==> src/rtl/pmod_step_decoder.sv <==
// Stepper coil-phase decoder: synchronizes and filters one-hot phases,
// tracks signed position, step period and illegal-transition faults.
module pmod_step_decoder #(
    parameter int POS_W    = 16,
    parameter int FILT_CYC = 4,
    parameter int PER_W    = 20
) (
    input  logic                    clk,
    input  logic                    rst,
    input  logic [3:0]              phase_in,
    input  logic                    pos_clr,
    input  logic                    err_clr,
    output logic [3:0]              phase,
    output logic signed [POS_W-1:0] pos,
    output logic                    dir_out,
    output logic                    moving,
    output logic                    step_pulse,
    output logic                    err_pulse,
    output logic                    fault,
    output logic [7:0]              err_cnt,
    output logic [PER_W-1:0]        period
);

    typedef enum logic [1:0] {IDLE, RUN, FAULT} st_t;

    localparam logic [3:0] FILT = 4'(FILT_CYC);

    st_t              st_q, st_d;
    logic [3:0]       sync1_q, sync1_d;
    logic [3:0]       sync2_q, sync2_d;
    logic [3:0]       sprev_q, sprev_d;
    logic [3:0]       cnt_q, cnt_d;
    logic [3:0]       phase_q, phase_d;
    logic [POS_W-1:0] pos_q, pos_d;
    logic             dir_q, dir_d;
    logic             step_q, step_d;
    logic             err_q, err_d;
    logic             fault_q, fault_d;
    logic [7:0]       ecnt_q, ecnt_d;
    logic [PER_W-1:0] per_q, per_d;
    logic [PER_W-1:0] pcnt_q, pcnt_d;

    logic [3:0] s, fwd, rev;
    logic       acc, onehot, illegal, step_fwd, step_rev;

    always_comb begin
        sync1_d  = phase_in;
        sync2_d  = sync1_q;
        sprev_d  = sync2_q;
        s        = sync2_q;
        fwd      = {phase_q[0], phase_q[3:1]};
        rev      = {phase_q[2:0], phase_q[3]};
        onehot   = (s != 4'b0000) && ((s & (s - 4'b0001)) == 4'b0000);
        illegal  = 1'b0;
        step_fwd = 1'b0;
        step_rev = 1'b0;

        // The filter count restarts whenever the synchronized sample moves.
        if (s != sprev_q)
            cnt_d = 4'd1;
        else if (cnt_q < FILT)
            cnt_d = cnt_q + 4'd1;
        else
            cnt_d = cnt_q;
        acc = (cnt_d == FILT) && (s != phase_q);

        st_d    = st_q;
        phase_d = phase_q;
        pos_d   = pos_q;
        dir_d   = dir_q;
        step_d  = 1'b0;
        err_d   = 1'b0;
        fault_d = fault_q;
        ecnt_d  = ecnt_q;
        per_d   = per_q;
        pcnt_d  = (pcnt_q == '1) ? pcnt_q : pcnt_q + PER_W'(1);

        if (acc) begin
            phase_d = s;
            unique case (st_q)
                IDLE: begin
                    if (s == 4'b0001) st_d = RUN;
                    else              illegal = 1'b1;
                end
                RUN: begin
                    if (s == fwd)          step_fwd = 1'b1;
                    else if (s == rev)     step_rev = 1'b1;
                    else if (s == 4'b0000) st_d = IDLE;
                    else                   illegal = 1'b1;
                end
                FAULT: begin
                    if (s == 4'b0000) st_d = IDLE;
                    else if (onehot)  st_d = RUN;
                    else              illegal = 1'b1;
                end
                default: st_d = IDLE;
            endcase
        end

        if (illegal) begin
            st_d    = FAULT;
            err_d   = 1'b1;
            fault_d = 1'b1;
            if (ecnt_q != 8'hFF) ecnt_d = ecnt_q + 8'd1;
        end

        if (step_fwd || step_rev) begin
            step_d = 1'b1;
            dir_d  = step_rev;
            per_d  = pcnt_q;
            pcnt_d = PER_W'(1);
            pos_d  = step_rev ? pos_q - POS_W'(1) : pos_q + POS_W'(1);
        end

        if (st_d == IDLE && st_q != IDLE) pcnt_d = '0;
        if (pos_clr) pos_d = '0;
        if (err_clr) begin
            fault_d = 1'b0;
            ecnt_d  = 8'd0;
        end
    end

    always_ff @(posedge clk or posedge rst) begin
        if (rst) begin
            st_q    <= IDLE;
            sync1_q <= 4'b0000;
            sync2_q <= 4'b0000;
            sprev_q <= 4'b0000;
            cnt_q   <= 4'd0;
            phase_q <= 4'b0000;
            pos_q   <= '0;
            dir_q   <= 1'b0;
            step_q  <= 1'b0;
            err_q   <= 1'b0;
            fault_q <= 1'b0;
            ecnt_q  <= 8'd0;
            per_q   <= '0;
            pcnt_q  <= '0;
        end else begin
            st_q    <= st_d;
            sync1_q <= sync1_d;
            sync2_q <= sync2_d;
            sprev_q <= sprev_d;
            cnt_q   <= cnt_d;
            phase_q <= phase_d;
            pos_q   <= pos_d;
            dir_q   <= dir_d;
            step_q  <= step_d;
            err_q   <= err_d;
            fault_q <= fault_d;
            ecnt_q  <= ecnt_d;
            per_q   <= per_d;
            pcnt_q  <= pcnt_d;
        end
    end

    assign phase      = phase_q;
    assign pos        = pos_q;
    assign dir_out    = dir_q;
    assign moving     = (st_q == RUN);
    assign step_pulse = step_q;
    assign err_pulse  = err_q;
    assign fault      = fault_q;
    assign err_cnt    = ecnt_q;
    assign period     = per_q;

endmodule

==> config.mk <==
export PLATFORM = ihp-sg13g2
export DESIGN_NAME = pmod_step_decoder
export DESIGN_NICKNAME = d
export VERILOG_FILES = /design/src/rtl/pmod_step_decoder.sv
export SDC_FILE = /design/constraint.sdc
export NUM_CORES = 1
export LEC_CHECK = 0
export BUFFER_PORTS_ARGS = -buffer_cell sg13g2_buf_4
export CORE_ASPECT_RATIO = 0.8
export CORE_MARGIN = 22
export CORE_UTILIZATION = 43
export CTS_CLUSTER_SIZE = 6
export DETAILED_ROUTE_END_ITERATION = 10
export PLACE_DENSITY = 0.73
export SYNTH_ARGS = -nofsm -noshare
export SYNTH_HDL_FRONTEND = slang
export SYNTH_SLANG_ARGS = --single-unit
==> constraint.sdc <==
create_clock -name clk -period 3.6 [get_ports clk]
set_clock_uncertainty 0.05 [all_clocks]
set_input_delay 0.36 -clock clk [delete_from_list [all_inputs] [get_ports clk]]
set_output_delay 0.36 -clock clk [all_outputs]
set_load 0.05 [all_outputs]
# Yosys cells after proc, flatten, opt, wreduce, memory -nomap -nowiden
# Index checks and enable logic that the tools add are counted.
[word_totals]
output_inout_bits = 53
elab_cells = 86
regBits = 90
inputBits = 8
[classes]
n_bitwise = 1
muxes = 39
n_lt_le_gt_ge = 1
add_sub_neg = 6
n_reduce_logical = 14
n_eq_ne = 11
[op_table]
columns = ["op", "count"]
rows = [
  ["$mux W20", 3],
  ["$mux W16", 3],
  ["$mux W8", 3],
  ["$add A20 B1 Y20 const B", 1],
  ["$eq A20 B20 Y1 const B", 1],
  ["$mux W1", 18],
  ["$add A16 B1 Y16 const B", 1],
  ["$mux W2", 8],
  ["$sub A16 B1 Y16 const B", 1],
  ["$add A8 B1 Y8 const B", 1],
  ["$eq A4 B4 Y1", 2],
  ["$logic_not A4 Y1", 2],
  ["$mux W4", 2],
  ["$ne A4 B4 Y1", 2],
  ["$ne A8 B8 Y1 const B", 1],
  ["$reduce_bool A2 Y1", 4],
  ["$pmux W2 S3", 1],
  ["$add A4 B1 Y4 const B", 1],
  ["$and A4 B4 Y4", 1],
  ["$eq A4 B1 Y1 const B", 1],
  ["$eq A4 B3 Y1 const B", 1],
  ["$logic_not A2 Y1", 2],
  ["$lt A4 B3 Y1 const B", 1],
  ["$reduce_bool A4 Y1", 1],
  ["8 further kinds", 10],
]

# Logic depth before layout (Yosys ltp)
# Gate-level depths: netlist of the first run.
[logic_depth]
ltp_word = 12
ltp_mapped = 12
ltp_nobuf = 7

# Least setup slack after synthesis of the first run
# No wires, ideal clock.
[synth_timing]
path_type = "flip-flop to flip-flop"
startpoint = "register phase_q[3], in the netlist phase[3]"
endpoint = "register pos_q[3], in the netlist pos[3]"
synth_period_minus_slack_ns = 1.710
path_buffers = 3
setup_slack_ns = 1.890
arrival_ns = 1.538
required_ns = 3.428
stages_incl_launch_ff = 11
setup_ns = 0.122
path_cell_list = "dfrbpq_1 xnor2_1 nand4_1 and2_1 buf_1 nand3_1 buf_4 buf_4 nand4_1 a21oi_1 mux2_1"
[synth_via]
elab_chain_len = 8
word_cells_on_any_way = 16
classes_between = "eq/ne: 3; mux: 10; reduce/logical: 3"
[synth_rtl]
columns = ["item", "line", "source"]
rows = [
  ["start: declaration", "33", "logic [3:0] phase_q, phase_d;"],
  ["start signal: assignment", "145", "phase_q <= phase_d;"],
  ["$eq A4 B4 Y1", "87", "else if (s == rev) step_rev = 1'b1;"],
  ["$mux W1", "87", ""],
  ["$mux W1", "86", "if (s == fwd) step_fwd = 1'b1;"],
  ["$mux W1", "80", "unique case (st_q)"],
  ["$mux W1", "78", "if (acc) begin"],
  ["$mux W16", "112", "pos_d = step_rev ? pos_q - POS_W'(1) : pos_q + POS_W'(1);"],
  ["$mux W16", "107", "if (step_fwd || step_rev) begin"],
  ["$mux W16", "116", "if (pos_clr) pos_d = '0;"],
  ["end signal: assignment", "146", "pos_q <= pos_d;"],
  ["end: declaration", "34", "logic [POS_W-1:0] pos_q, pos_d;"],
]
# Several ways; a longest one is shown, not always the timed one. The select of a mux whose other input is x is not followed.
# A chain may end at the register's enable or synchronous reset.

# Worst setup path in the final report of the first run
[layout_timing]
startpoint = "register sync2_q[1], in the netlist s[1]"
endpoint = "register pos_q[3], in the netlist pos[3]"
[layout_via]
elab_chain_len = 8
word_cells_on_any_way = 19
classes_between = "eq/ne: 5; mux: 11; reduce/logical: 3"
[layout_rtl]
columns = ["item", "line", "source"]
rows = [
  ["start: declaration", "30", "logic [3:0] sync2_q, sync2_d;"],
  ["start signal: assignment", "142", "sync2_q <= sync2_d;"],
  ["$ne A4 B4 Y1 / $eq A4 B4 Y1 (equally long branches)", "59, 87", ""],
  ["$mux W4 / $mux W1 (equally long branches)", "59, 87", ""],
  ["$eq A4 B3 Y1 / $mux W1 (equally long branches)", "65, 86", ""],
  ["$logic_and A1 B1 Y1 / $mux W1 (equally long branches)", "65, 80", ""],
  ["$mux W1", "78", ""],
  ["$mux W16", "112", ""],
  ["$mux W16", "107", ""],
  ["$mux W16", "116", ""],
]
# Several ways; a longest one is shown, not always the timed one. The select of a mux whose other input is x is not followed.

==> summary.txt, run 1 <==
Outcome
  • Outcome: finished with violations
  • Failing checks: fanout limit

Global routing
  • Initial antenna violation count: 0
  • Vias in the first global route: 3,556
  • Grt Metal2 use: 13.8%
  • Gr busiest metal: Metal2
  • Metal4 Use GR: 0%
  • Remaining Overflow, GRT: 0
  • All-layer global routing usage: 5.88%
  • Largest net degree at the start of global routing: 17
  • First-pass GRT wire length: 22,900 µm
  • Routing usage on Metal3: 10.1%

Min path
  • Hold_sp: phase_in[1]
  • Hold depth: 1
  • Hold Crit Endpoint: sync1_q[1]
  • Hold Path Class: in -> reg

Clock tree
  • Setup bufs post-CTS: 0
  • Post-CTS resize count: 0
  • Post-CTS Hold Buffers: 0
  • H-tree levels: 4
  • Clock latency on the worst-skew pair: 0.30 ns
  • TritonCTS buffer count: 17
  • Clock root buffer: buf_8
  • Clk slew on worst S/H paths: 0.03 ns
  • CTS max path bufs: 2
  • CTS tree: built
  • TritonCTS Sinks: 90

Timing
  • Max transition margin: 82.8%
  • Final setup viols: 0
  • Worst slew pin tran: 0.431 ns
  • Achievable frequency: 0.414 GHz
  • Hold Worst Slack: 0.104 ns
  • Max-fanout violation count: 1
  • Unrepaired setup endpoints after global routing: false
  • Fin. max-slew vios: 0
  • Final Cycle Share: 67.0%
  • Final min period: 2.41 ns
  • Final hold vios: 0
  • Setup TNS Final: 0 ns

Layout
  • Diodes inserted: 0
  • Share of cells above drive strength 1: 17.4%
  • Area growth syn-to-layout: 17.3%
  • Nets: 540
  • # fillers: 1,075

Place
  • Hpwl dp: 10,900 µm
  • RD Place Congestion: 0.500
  • IO buf count: 60

Worst setup path
  • Bufs and invs on worst path: 3
  • Worst reg2reg path depth: 10
  • Critical Path, Cell by Cell: buf_1 -> xnor2_1 -> nand4_1 -> nor2b_1 -> nand3_1 -> buf_1 -> buf_1 -> or4_1 -> a21oi_1 -> mux2_1
  • FF-to-FF End: pos[3]
  • Crit Path Category: reg -> reg
  • Critical-path maximum fanout: 8
  • Reg2Reg Setup Slack: 1.19 ns
  • Crit path capture type: register
  • Reg2Reg Launch Point: s[1]
  • Worst EP arrival: 2.54 ns
  • Slowest Stage Delay on Critical Path: 0.36 ns
  • Worst setup startpoint: s[1]
  • Cell mode on critical path: buf_1
  • Worst Path Required: 3.73 ns
  • CP delay by family, top: simple AND/OR/NAND/NOR gates
  • CP max-delay cell: nand4_1
  • Startpoint types: register

Route
  • Detail Route Antenna Nets: 0
  • Routed len/inst: 26.3 µm
  • First-pass iteration count of the detailed router: 4
  • Initial drt markers: 162
  • Vias per cell: 6.23
  • Via count: 3,341
  • Post-route DRC: 0
  • Detailed Route WL: 14,100 µm

Synth
  • Synth Area per Inst: 18.9 µm²
  • Post-synthesis register bit count: 90
  • Distinct cells, synth: 35
  • Top post-synthesis cells by area: dfrbpq_1, mux2_1, xnor2_1, nor2_1, nand2_1
  • Post-Synthesis Cells: 448
  • Syn. warnings: 1
  • Synth Cell Area: 0.00847 mm²
  • Share of the yosys chip area belonging to registers: 52.1%
  • Net Count, Synth: 456
  • Synth top area share: 52.1%
  • Area leader, netlist: dfrbpq_1

Power
  • Reg power frac: 56.4%
  • Switching power: 0.000400 W
  • Clock network fraction of total power: 39.1%
  • Sw Share: 16.0%
  • Internal cell power: 0.00211 W
  • Logic pwr share: 4.5%
  • Leak: 668 nW
  • VDD IR max: 0.00322 V
  • PD cells: 253 mW/mm²

Die
  • Die Span Y: 170 µm
  • Die area: 0.0340 mm²
  • Core Box Area: 0.0195 mm²
  • Initial Util: 43.4%
  • Site Rows: 33
  • Num ports: 61
  • Die width: 201 µm
  • Tapcell count: 0

Flow run
  • Max cap viols: 0
-- metrics by stage --
stage | power, W | utilization [%] | setup slack, ns | instances | instance area (µm²)
finish | 0.00251 | 50.9 | 1.19 | 536 | 9930
floorplan | 0.00152 | - | 1.43 | 448 | 8470
global route | 0.00258 | 50.9 | 1.03 | 536 | 9930
global placement | 0.00154 | 46.9 | 1.35 | 513 | 9150
CTS | 0.00253 | 50.9 | 1.21 | 536 | 9930
detailed placement | 0.00154 | 46.9 | 1.22 | 513 | 9150
-- cell type report --
class / count / area (µm²) / area share (%)
inverter: 17 / 92.5 / 0.932
clock buffer: 17 / 749 / 7.55
clock inverter: 6 / 32.7 / 0.329
multi-input combinational: 310 / 3510 / 35.4
sequential: 90 / 4410 / 44.4
timing repair buffer: 96 / 1130 / 11.4
-- metal layers --
layer   vias up  part of all wire [%]  routed length (µm)
Metal1     1763                     -                   -
Metal2     1539                    51                7130
Metal4        0                   1.6                 222
Metal5        -                     0                   0
Metal3       39                    48                6740
-- kinds of logic (layout without fill, tap and decap cells) --
| logic type | count (synthesis) | after routing | share of synthesized area, % |
|---|---|---|---|
| muxes | 36 | 36 | 7.72 |
| buffers and inverters | 48 | 136 | 6.43 |
| DFF | 90 | 90 | 52.1 |
| xor gates and xnor gates | 43 | 43 | 7.37 |
| and+or+nand+nor | 191 | 191 | 21.8 |
| AOI/OAI and AO/OA | 40 | 40 | 4.61 |
-- worst max-delay path by stage --
stage / to / slack (ns) / cells past startpoint
detailed placement: pos[3] / 1.22 / 10
floorplan: cnt_q[0] / 1.43 / 1
CTS: pos[3] / 1.21 / 10
global route: period[5] / 1.03 / 9
finish: pos[3] / 1.19 / 10
global placement: pos[3] / 1.35 / 10
-- layout by cell type (no fill, tap or decap), types with 3 or more instances in the layout --
cell type,count
buf_1,36
mux2_1,36
nor4_1,4
xnor2_1,33
xor2_1,10
and2_1,10
a21oi_1,17
nor2b_1,13
dfrbpq_1,90
nand3_1,16
buf_16,16
buf_4,60
nand4_1,14
and4_1,6
nand2b_1,6
nand3b_1,3
nor4_2,5
nand2_1,28
nor2_1,49
inv_1,23
or3_1,6
nor3_2,7
o21ai_1,15
and3_1,8
nor3_1,10
a22oi_1,3
a21o_1,3
-- cells in the mapped netlist (all sizes together) --
cell type	number
dfrbpq	90
nor2	50
mux2	36
xnor2	33
buf	31
nand2	30
a21oi	18
inv	17
nor3	17
nand3	16
o21ai	15
nand4	14
nor2b	13
and2	10
xor2	10
nor4	9
and3	8
and4	6
nand2b	6
or3	6
a21o	3
a22oi	3
nand3b	3
or2	2
a221oi	1
or4	1
-- worst reg2reg max path, stage by stage (launching register included) --
cell and delay, ns:
dfrbpq_1 0.19, buf_1 0.20, xnor2_1 0.15, nand4_1 0.36, nor2b_1 0.27, nand3_1 0.28
buf_1 0.20, buf_1 0.17, or4_1 0.18, a21oi_1 0.09, mux2_1 0.17
-- sequential cells by signal, summed over array words and instances, names as in the netlist, 4 cells and up --
register  flops
pcnt_q       20
period       20
pos          16
err_cnt       8
cnt_q         4
phase         4
s             4
sprev_q       4
sync1_q       4
-- power by group through the flow --
stage	combinational, W	clock, W	sequential, W
2_1_floorplan	0.0000849	0	0.00143
3_3_place_gp	0.000109	0	0.00143
3_5_place_dp	0.000112	0	0.00143
4_1_cts	0.000113	0.000998	0.00142
5_1_grt	0.000124	0.00104	0.00142
6_report	0.000112	0.000980	0.00142
Note: power is estimated with default switching activity, not from simulation.
==> run 2: changes to the inputs <==
==> constraint.sdc (replaced) <==
create_clock -name clk -period 2.5 [get_ports clk]
set_clock_uncertainty 0.05 [all_clocks]
set_input_delay 0.25 -clock clk [delete_from_list [all_inputs] [get_ports clk]]
set_output_delay 0.25 -clock clk [all_outputs]
set_load 0.05 [all_outputs]
==> summary.txt, run 2 (synthesized netlist as in run 1, its figures left out) <==
Timing
  • Fin. max-slew vios: 0 (unchanged)
  • Final min period: 2.00 ns (-0.410 ns)
  • Worst slew pin tran: 0.403 ns (-0.0277 ns)
  • Max-fanout violation count: 1 (unchanged)
  • Final Cycle Share: 80.2% (+13 points)
  • Achievable frequency: 0.499 GHz (+20%)
  • Final hold vios: 0 (unchanged)
  • Final setup viols: 0 (unchanged)
  • Setup TNS Final: 0 ns (unchanged)
  • Hold Worst Slack: 0.0496 ns (-0.0548 ns)
  • Unrepaired setup endpoints after global routing: false
  • Max transition margin: 83.9% (+1.1 points)

Clock tree
  • TritonCTS buffer count: 17 (unchanged)
  • Clock latency on the worst-skew pair: 0.30 ns (about the same)
  • TritonCTS Sinks: 90 (unchanged)
  • Clk slew on worst S/H paths: 0.03 ns (about the same)
  • CTS max path bufs: 2 (unchanged)
  • Post-CTS resize count: 0 (unchanged)
  • Clock root buffer: buf_8
  • CTS tree: built
  • H-tree levels: 4 (unchanged)

Layout
  • Nets: 547 (+1.3%)
  • Diodes inserted: 0 (unchanged)
  • Commonest cells after routing, fill and taps aside: dfrbpq_1, buf_4, nor2_1
  • Commonest non-fill, non-tap cell in the layout: dfrbpq_1
  • Share of cells above drive strength 1: 17.5% (+0.14 points)
  • Area growth syn-to-layout: 18.4%

Route
  • Detail Route Antenna Nets: 0 (unchanged)
  • Vias per cell: 6.31 (+1.2%)
  • Routed len/inst: 26.2 µm (-0.45%)
  • Post-route DRC: 0 (unchanged)
  • First-pass iteration count of the detailed router: 4 (unchanged)
  • Detailed Route WL: 14,200 µm (+0.85%)
  • Via count: 3,425 (+2.5%)
  • Initial drt markers: 190 (+17%)

Outcome
  • Failing checks: fanout limit
  • Outcome: finished with violations

Die
  • Core Box Area: 0.0195 mm² (unchanged)
  • Initial Util: 43.4% (unchanged)
  • Site Rows: 33 (unchanged)
  • Tapcell count: 0 (unchanged)
  • Die area: 0.0340 mm² (unchanged)
  • Num ports: 61 (unchanged)
  • Die width: 201 µm (unchanged)
  • Die Span Y: 170 µm (unchanged)

Worst setup path
  • Reg2Reg Setup Slack: 0.50 ns (-0.69 ns)
  • FF-to-FF End: pos[14]
  • Worst EP arrival: 2.13 ns (-0.41 ns)
  • CP endpoint: pos[14]
  • Crit Path Category: reg -> reg
  • Worst Path Required: 2.63 ns (-1.10 ns)
  • Startpoint types: register
  • Worst setup startpoint: s[0]
  • Critical-path maximum fanout: 8 (unchanged)
  • Reg2Reg Launch Point: s[0]
  • Worst reg2reg path depth: 7 (-3)
  • Crit path capture type: register

Global routing
  • All-layer global routing usage: 5.95% (+0.078 points)
  • Initial antenna violation count: 0 (unchanged)
  • Remaining Overflow, GRT: 0 (unchanged)
  • Vias in the first global route: 3,659 (+2.9%)
  • Largest net degree at the start of global routing: 17 (unchanged)
  • First-pass GRT wire length: 23,300 µm (+1.9%)

Power
  • PD cells: 361 mW/mm² (+43%)
  • VDD IR max: 0.00507 V (+58%)
  • Leak: 669 nW (+0.15%)

Flow run
  • Max cap viols: 0 (unchanged)

Min path
  • Hold_sp: err_clr
  • Hold Path Class: in -> reg

Place
  • RD Place Congestion: 0.504 (+0.78%)
  • Hpwl dp: 10,900 µm (+0.59%)
  • IO buf count: 60 (unchanged)
run 2: cell count changes in the layout (fill, tap and decap cells not counted), sizes merged:
| cell | previous run | this run |
|---|---|---|
| dlygate4sd3 | 0 | 4 |
| buf | 113 | 116 |
run 2: repair_timing:
action                                  in CTS  in global routing
endpoints found under the hold margin        4                  0
setup buffers                                0                  0
hold buffers                                 4                  0
endpoints found under the setup margin       0                  0
run 2: cell type report:
type                    count  area (µm²)
inverters                  17        92.5
fillers                  1051        9490
clock inverters             6        32.7
flip-flops and latches     90        4410
clock buffers              17         749
multi-input cells         310        3510
repair buffers            103        1230
run 2: metal layers:
layer   vias up  part of all wire, %  GRT usage, %  routed length, µm
Metal1     1779                    -             -                  -
Metal2     1577                   50          13.8               7060
Metal3       65                   48          10.3               6860
Metal4        4                  1.9        0.0922                270
Metal5        -                0.084             0                 12
run 2: per-stage QoR:
step	instances	total power, W	setup slack, ns	utilization, %	cell area, µm²
6_report	543	0.00362	0.496	51.4	10000
5_1_grt	543	0.00372	0.272	51.4	10000
4_1_cts	543	0.00364	0.503	51.4	10000
3_5_place_dp	516	0.00222	0.505	47.0	9180
3_3_place_gp	516	0.00221	0.572	47.0	9180
2_1_floorplan	448	0.00218	0.437	-	8470
run 2: power breakdown:
part           internal [W]  switching (W)
registers           0.00200      0.0000368
clock network      0.000964       0.000448
logic             0.0000730      0.0000948
total               0.00304       0.000580
run 2: worst min-delay path by stage:
stage                  to  slack (ns)  depth (start not counted)
3_3_place_gp         s[3]        0.13                          0
4_1_cts        err_cnt[4]        0.03                          2
3_5_place_dp         s[3]        0.14                          0
2_1_floorplan        s[0]        0.13                          0
6_report       err_cnt[3]        0.05                          2
5_1_grt        err_cnt[1]        0.03                          2
run 2: worst max-delay path, cell delays in order, from the launching register on:
cell	delay, ns
dfrbpq_1	0.22
xnor2_1	0.12
nand4_1	0.26
nor3_2	0.28
nand3_1	0.35
o21ai_1	0.25
mux2_1	0.21
mux2_1	0.14
==> run 3: changes to the inputs <==
--- a/config.mk
+++ b/config.mk
@@ -11,7 +11,7 @@
 export CORE_UTILIZATION = 43
 export CTS_CLUSTER_SIZE = 6
 export DETAILED_ROUTE_END_ITERATION = 10
-export PLACE_DENSITY = 0.73
+export PLACE_DENSITY = 0.76
 export SYNTH_ARGS = -nofsm -noshare
 export SYNTH_HDL_FRONTEND = slang
 export SYNTH_SLANG_ARGS = --single-unit
==> constraint.sdc (replaced) <==
create_clock -name clk -period 1.7 [get_ports clk]
set_clock_uncertainty 0.05 [all_clocks]
set_input_delay 0.17 -clock clk [delete_from_list [all_inputs] [get_ports clk]]
set_output_delay 0.17 -clock clk [all_outputs]
set_load 0.05 [all_outputs]
==> summary.txt, run 3 (synthesized netlist as in run 1, its figures left out) <==
Clock tree
  • Clock latency on the worst-skew pair: 0.29 ns (about the same)
  • TritonCTS Sinks: 90 (unchanged)
  • Clk slew on worst S/H paths: 0.03 ns (about the same)
  • Clock root buffer: buf_8
  • TritonCTS buffer count: 17 (unchanged)
  • CTS tree: built
  • H-tree levels: 4 (unchanged)
  • CTS max path bufs: 2 (unchanged)

Worst setup path
  • Critical-path maximum fanout: 8 (unchanged)
  • Critical Path, Cell by Cell: buf_2 -> xnor2_1 -> nand4_1 -> and2_1 -> buf_1 -> nand3_1 -> buf_4 -> buf_4 -> buf_2 -> mux2_1
  • Startpoint types: register
  • Crit Path Category: reg -> reg
  • Slowest Stage Delay on Critical Path: 0.23 ns (-0.12 ns)
  • Worst EP arrival: 1.75 ns (-0.38 ns)
  • CP max-delay cell: dfrbpq_2
  • Worst Path Required: 1.82 ns (-0.81 ns)
  • Crit path capture type: register

Route
  • Detail Route Antenna Nets: 0 (unchanged)
  • First-pass iteration count of the detailed router: 4 (unchanged)
  • Routed len/inst: 25.4 µm (-3.0%)
  • Initial drt markers: 215 (+13%)
  • Detailed Route WL: 14,600 µm (+3.0%)
  • Via count: 3,430 (+0.15%)
  • Post-route DRC: 0 (unchanged)
  • Vias per cell: 5.94 (-5.8%)

Place
  • Place WS: -0.0255 ns (-0.531 ns)
  • Hpwl dp: 11,400 µm (+4.0%)
  • IO buf count: 60 (unchanged)
  • RD Place Congestion: 0.513 (+1.7%)

Layout
  • Nets: 572 (+4.6%)
  • Share of cells above drive strength 1: 20.8% (+3.3 points)
  • Area growth syn-to-layout: 22.3%
  • Commonest cells after routing, fill and taps aside: dfrbpq_1, buf_4, buf_1
  • # fillers: 1,046 (-0.48%)
  • Diodes inserted: 0 (unchanged)
  • Final core occ: 53.1% (+1.7 points)
  • Commonest non-fill, non-tap cell in the layout: dfrbpq_1

Die
  • Die area: 0.0340 mm² (unchanged)
  • Num ports: 61 (unchanged)
  • Core Box Area: 0.0195 mm² (unchanged)
  • Die width: 201 µm (unchanged)
  • Initial Util: 43.4% (unchanged)
  • Site Rows: 33 (unchanged)
  • Die Span Y: 170 µm (unchanged)
  • Tapcell count: 0 (unchanged)

Timing
  • Final Cycle Share: 95.7% (+15 points)
  • Hold Worst Slack: 0.142 ns (+0.0923 ns)
  • Fin. max-slew vios: 0 (unchanged)
  • Setup ws final: 0.0738 ns (-0.422 ns)
  • Final setup viols: 0 (unchanged)
  • Worst slew pin tran: 0.260 ns (-0.144 ns)
  • Final min period: 1.63 ns (-0.378 ns)
  • Max transition margin: 89.6% (+5.7 points)
  • Max-fanout violation count: 1 (unchanged)
  • Final hold vios: 0 (unchanged)
  • Achievable frequency: 0.615 GHz (+23%)

Power
  • Clock network fraction of total power: 39.7% (+0.7 points)
  • Reg power frac: 55.5% (-0.8 points)
  • VDD IR max: 0.00812 V (+60%)
  • Logic pwr share: 4.8% (+0.2 points)
  • Switching power: 0.000871 W (+50%)
  • Internal cell power: 0.00454 W (+49%)
  • Leak: 649 nW (-3.0%)
  • Power Total: 0.00541 W (+50%)
  • PD cells: 523 mW/mm² (+45%)
  • Sw Share: 16.1% (+0.075 points)

Global routing
  • Remaining Overflow, GRT: 0 (unchanged)
  • Initial antenna violation count: 0 (unchanged)
  • Largest net degree at the start of global routing: 17 (unchanged)
  • All-layer global routing usage: 6.00% (+0.049 points)
  • Vias in the first global route: 3,698 (+1.1%)
  • First-pass GRT wire length: 23,700 µm (+1.7%)

Outcome
  • Outcome: finished with violations
  • Failing checks: fanout limit

Min path
  • Hold Path Class: reg -> reg

Flow run
  • Max cap viols: 0 (unchanged)
## run 3: cell type report
class,count,area (µm²),share of cell area (%)
multi-input cells,310,3510,33.9
clock inverters,6,32.7,0.315
repair buffers,128,1480,14.3
flip-flops and latches,90,4420,42.7
inverters,17,94.3,0.911
clock buffers,26,815,7.87
## run 3: timing repair
item,4_1_cts,5_1_grt
setup endpoints to repair,12,58
setup buffers,1,3
gates resized for setup,2,10
pin swaps,0,5
hold buffers,6,0
hold endpoints to repair,9,0
## run 3: routing by layer
metal	vias up	wire [µm]	track usage [%]
Metal4	0	154	0
Metal5	-	0	0
Metal3	29	6830	10.0
Metal1	1839	-	-
Metal2	1562	7660	14.4
## run 3: final timing paths
path                            start         to  slack, ns  cells after the start
max                              s[3]  period[8]       0.07                     10
min                        sync1_q[3]       s[3]       0.14                      0
max reg2reg                      s[3]  period[8]       0.07                     10
min reg2reg                sync1_q[3]       s[3]       0.14                      0
max in group asynchronous         rst       s[2]       0.99                      4
min in group asynchronous         rst  pcnt_q[0]       0.24                      3
## run 3: worst max-delay path, delay by kind of cell (launching register included)
kind,cells,cell delay (ns)
buf+inv,5,0.60
simple gates,3,0.34
flops,1,0.23
mux,1,0.18
xor+xnor,1,0.11
## run 3: metrics by stage
| step | area [µm²] | TNS [ns] | std cells |
|---|---|---|---|
| 5_1_grt | 10400 | -0.595 | 577 |
| 4_1_cts | 10300 | 0 | 574 |
| 6_report | 10400 | 0 | 577 |
| 2_1_floorplan | 8470 | 0 | 448 |
| 3_5_place_dp | 9340 | -0.0971 | 535 |
| 3_3_place_gp | 9340 | 0 | 535 |
## run 3: power groups by stage
| stage | Clock (W) | Combinational, W | Sequential [W] |
|---|---|---|---|
| floorplan | 0 | 0.000180 | 0.00303 |
| CTS | 0.00218 | 0.000256 | 0.00300 |
| global placement | 0 | 0.000237 | 0.00302 |
| finish | 0.00215 | 0.000257 | 0.00300 |
| detailed placement | 0 | 0.000246 | 0.00303 |
| global route | 0.00226 | 0.000283 | 0.00301 |
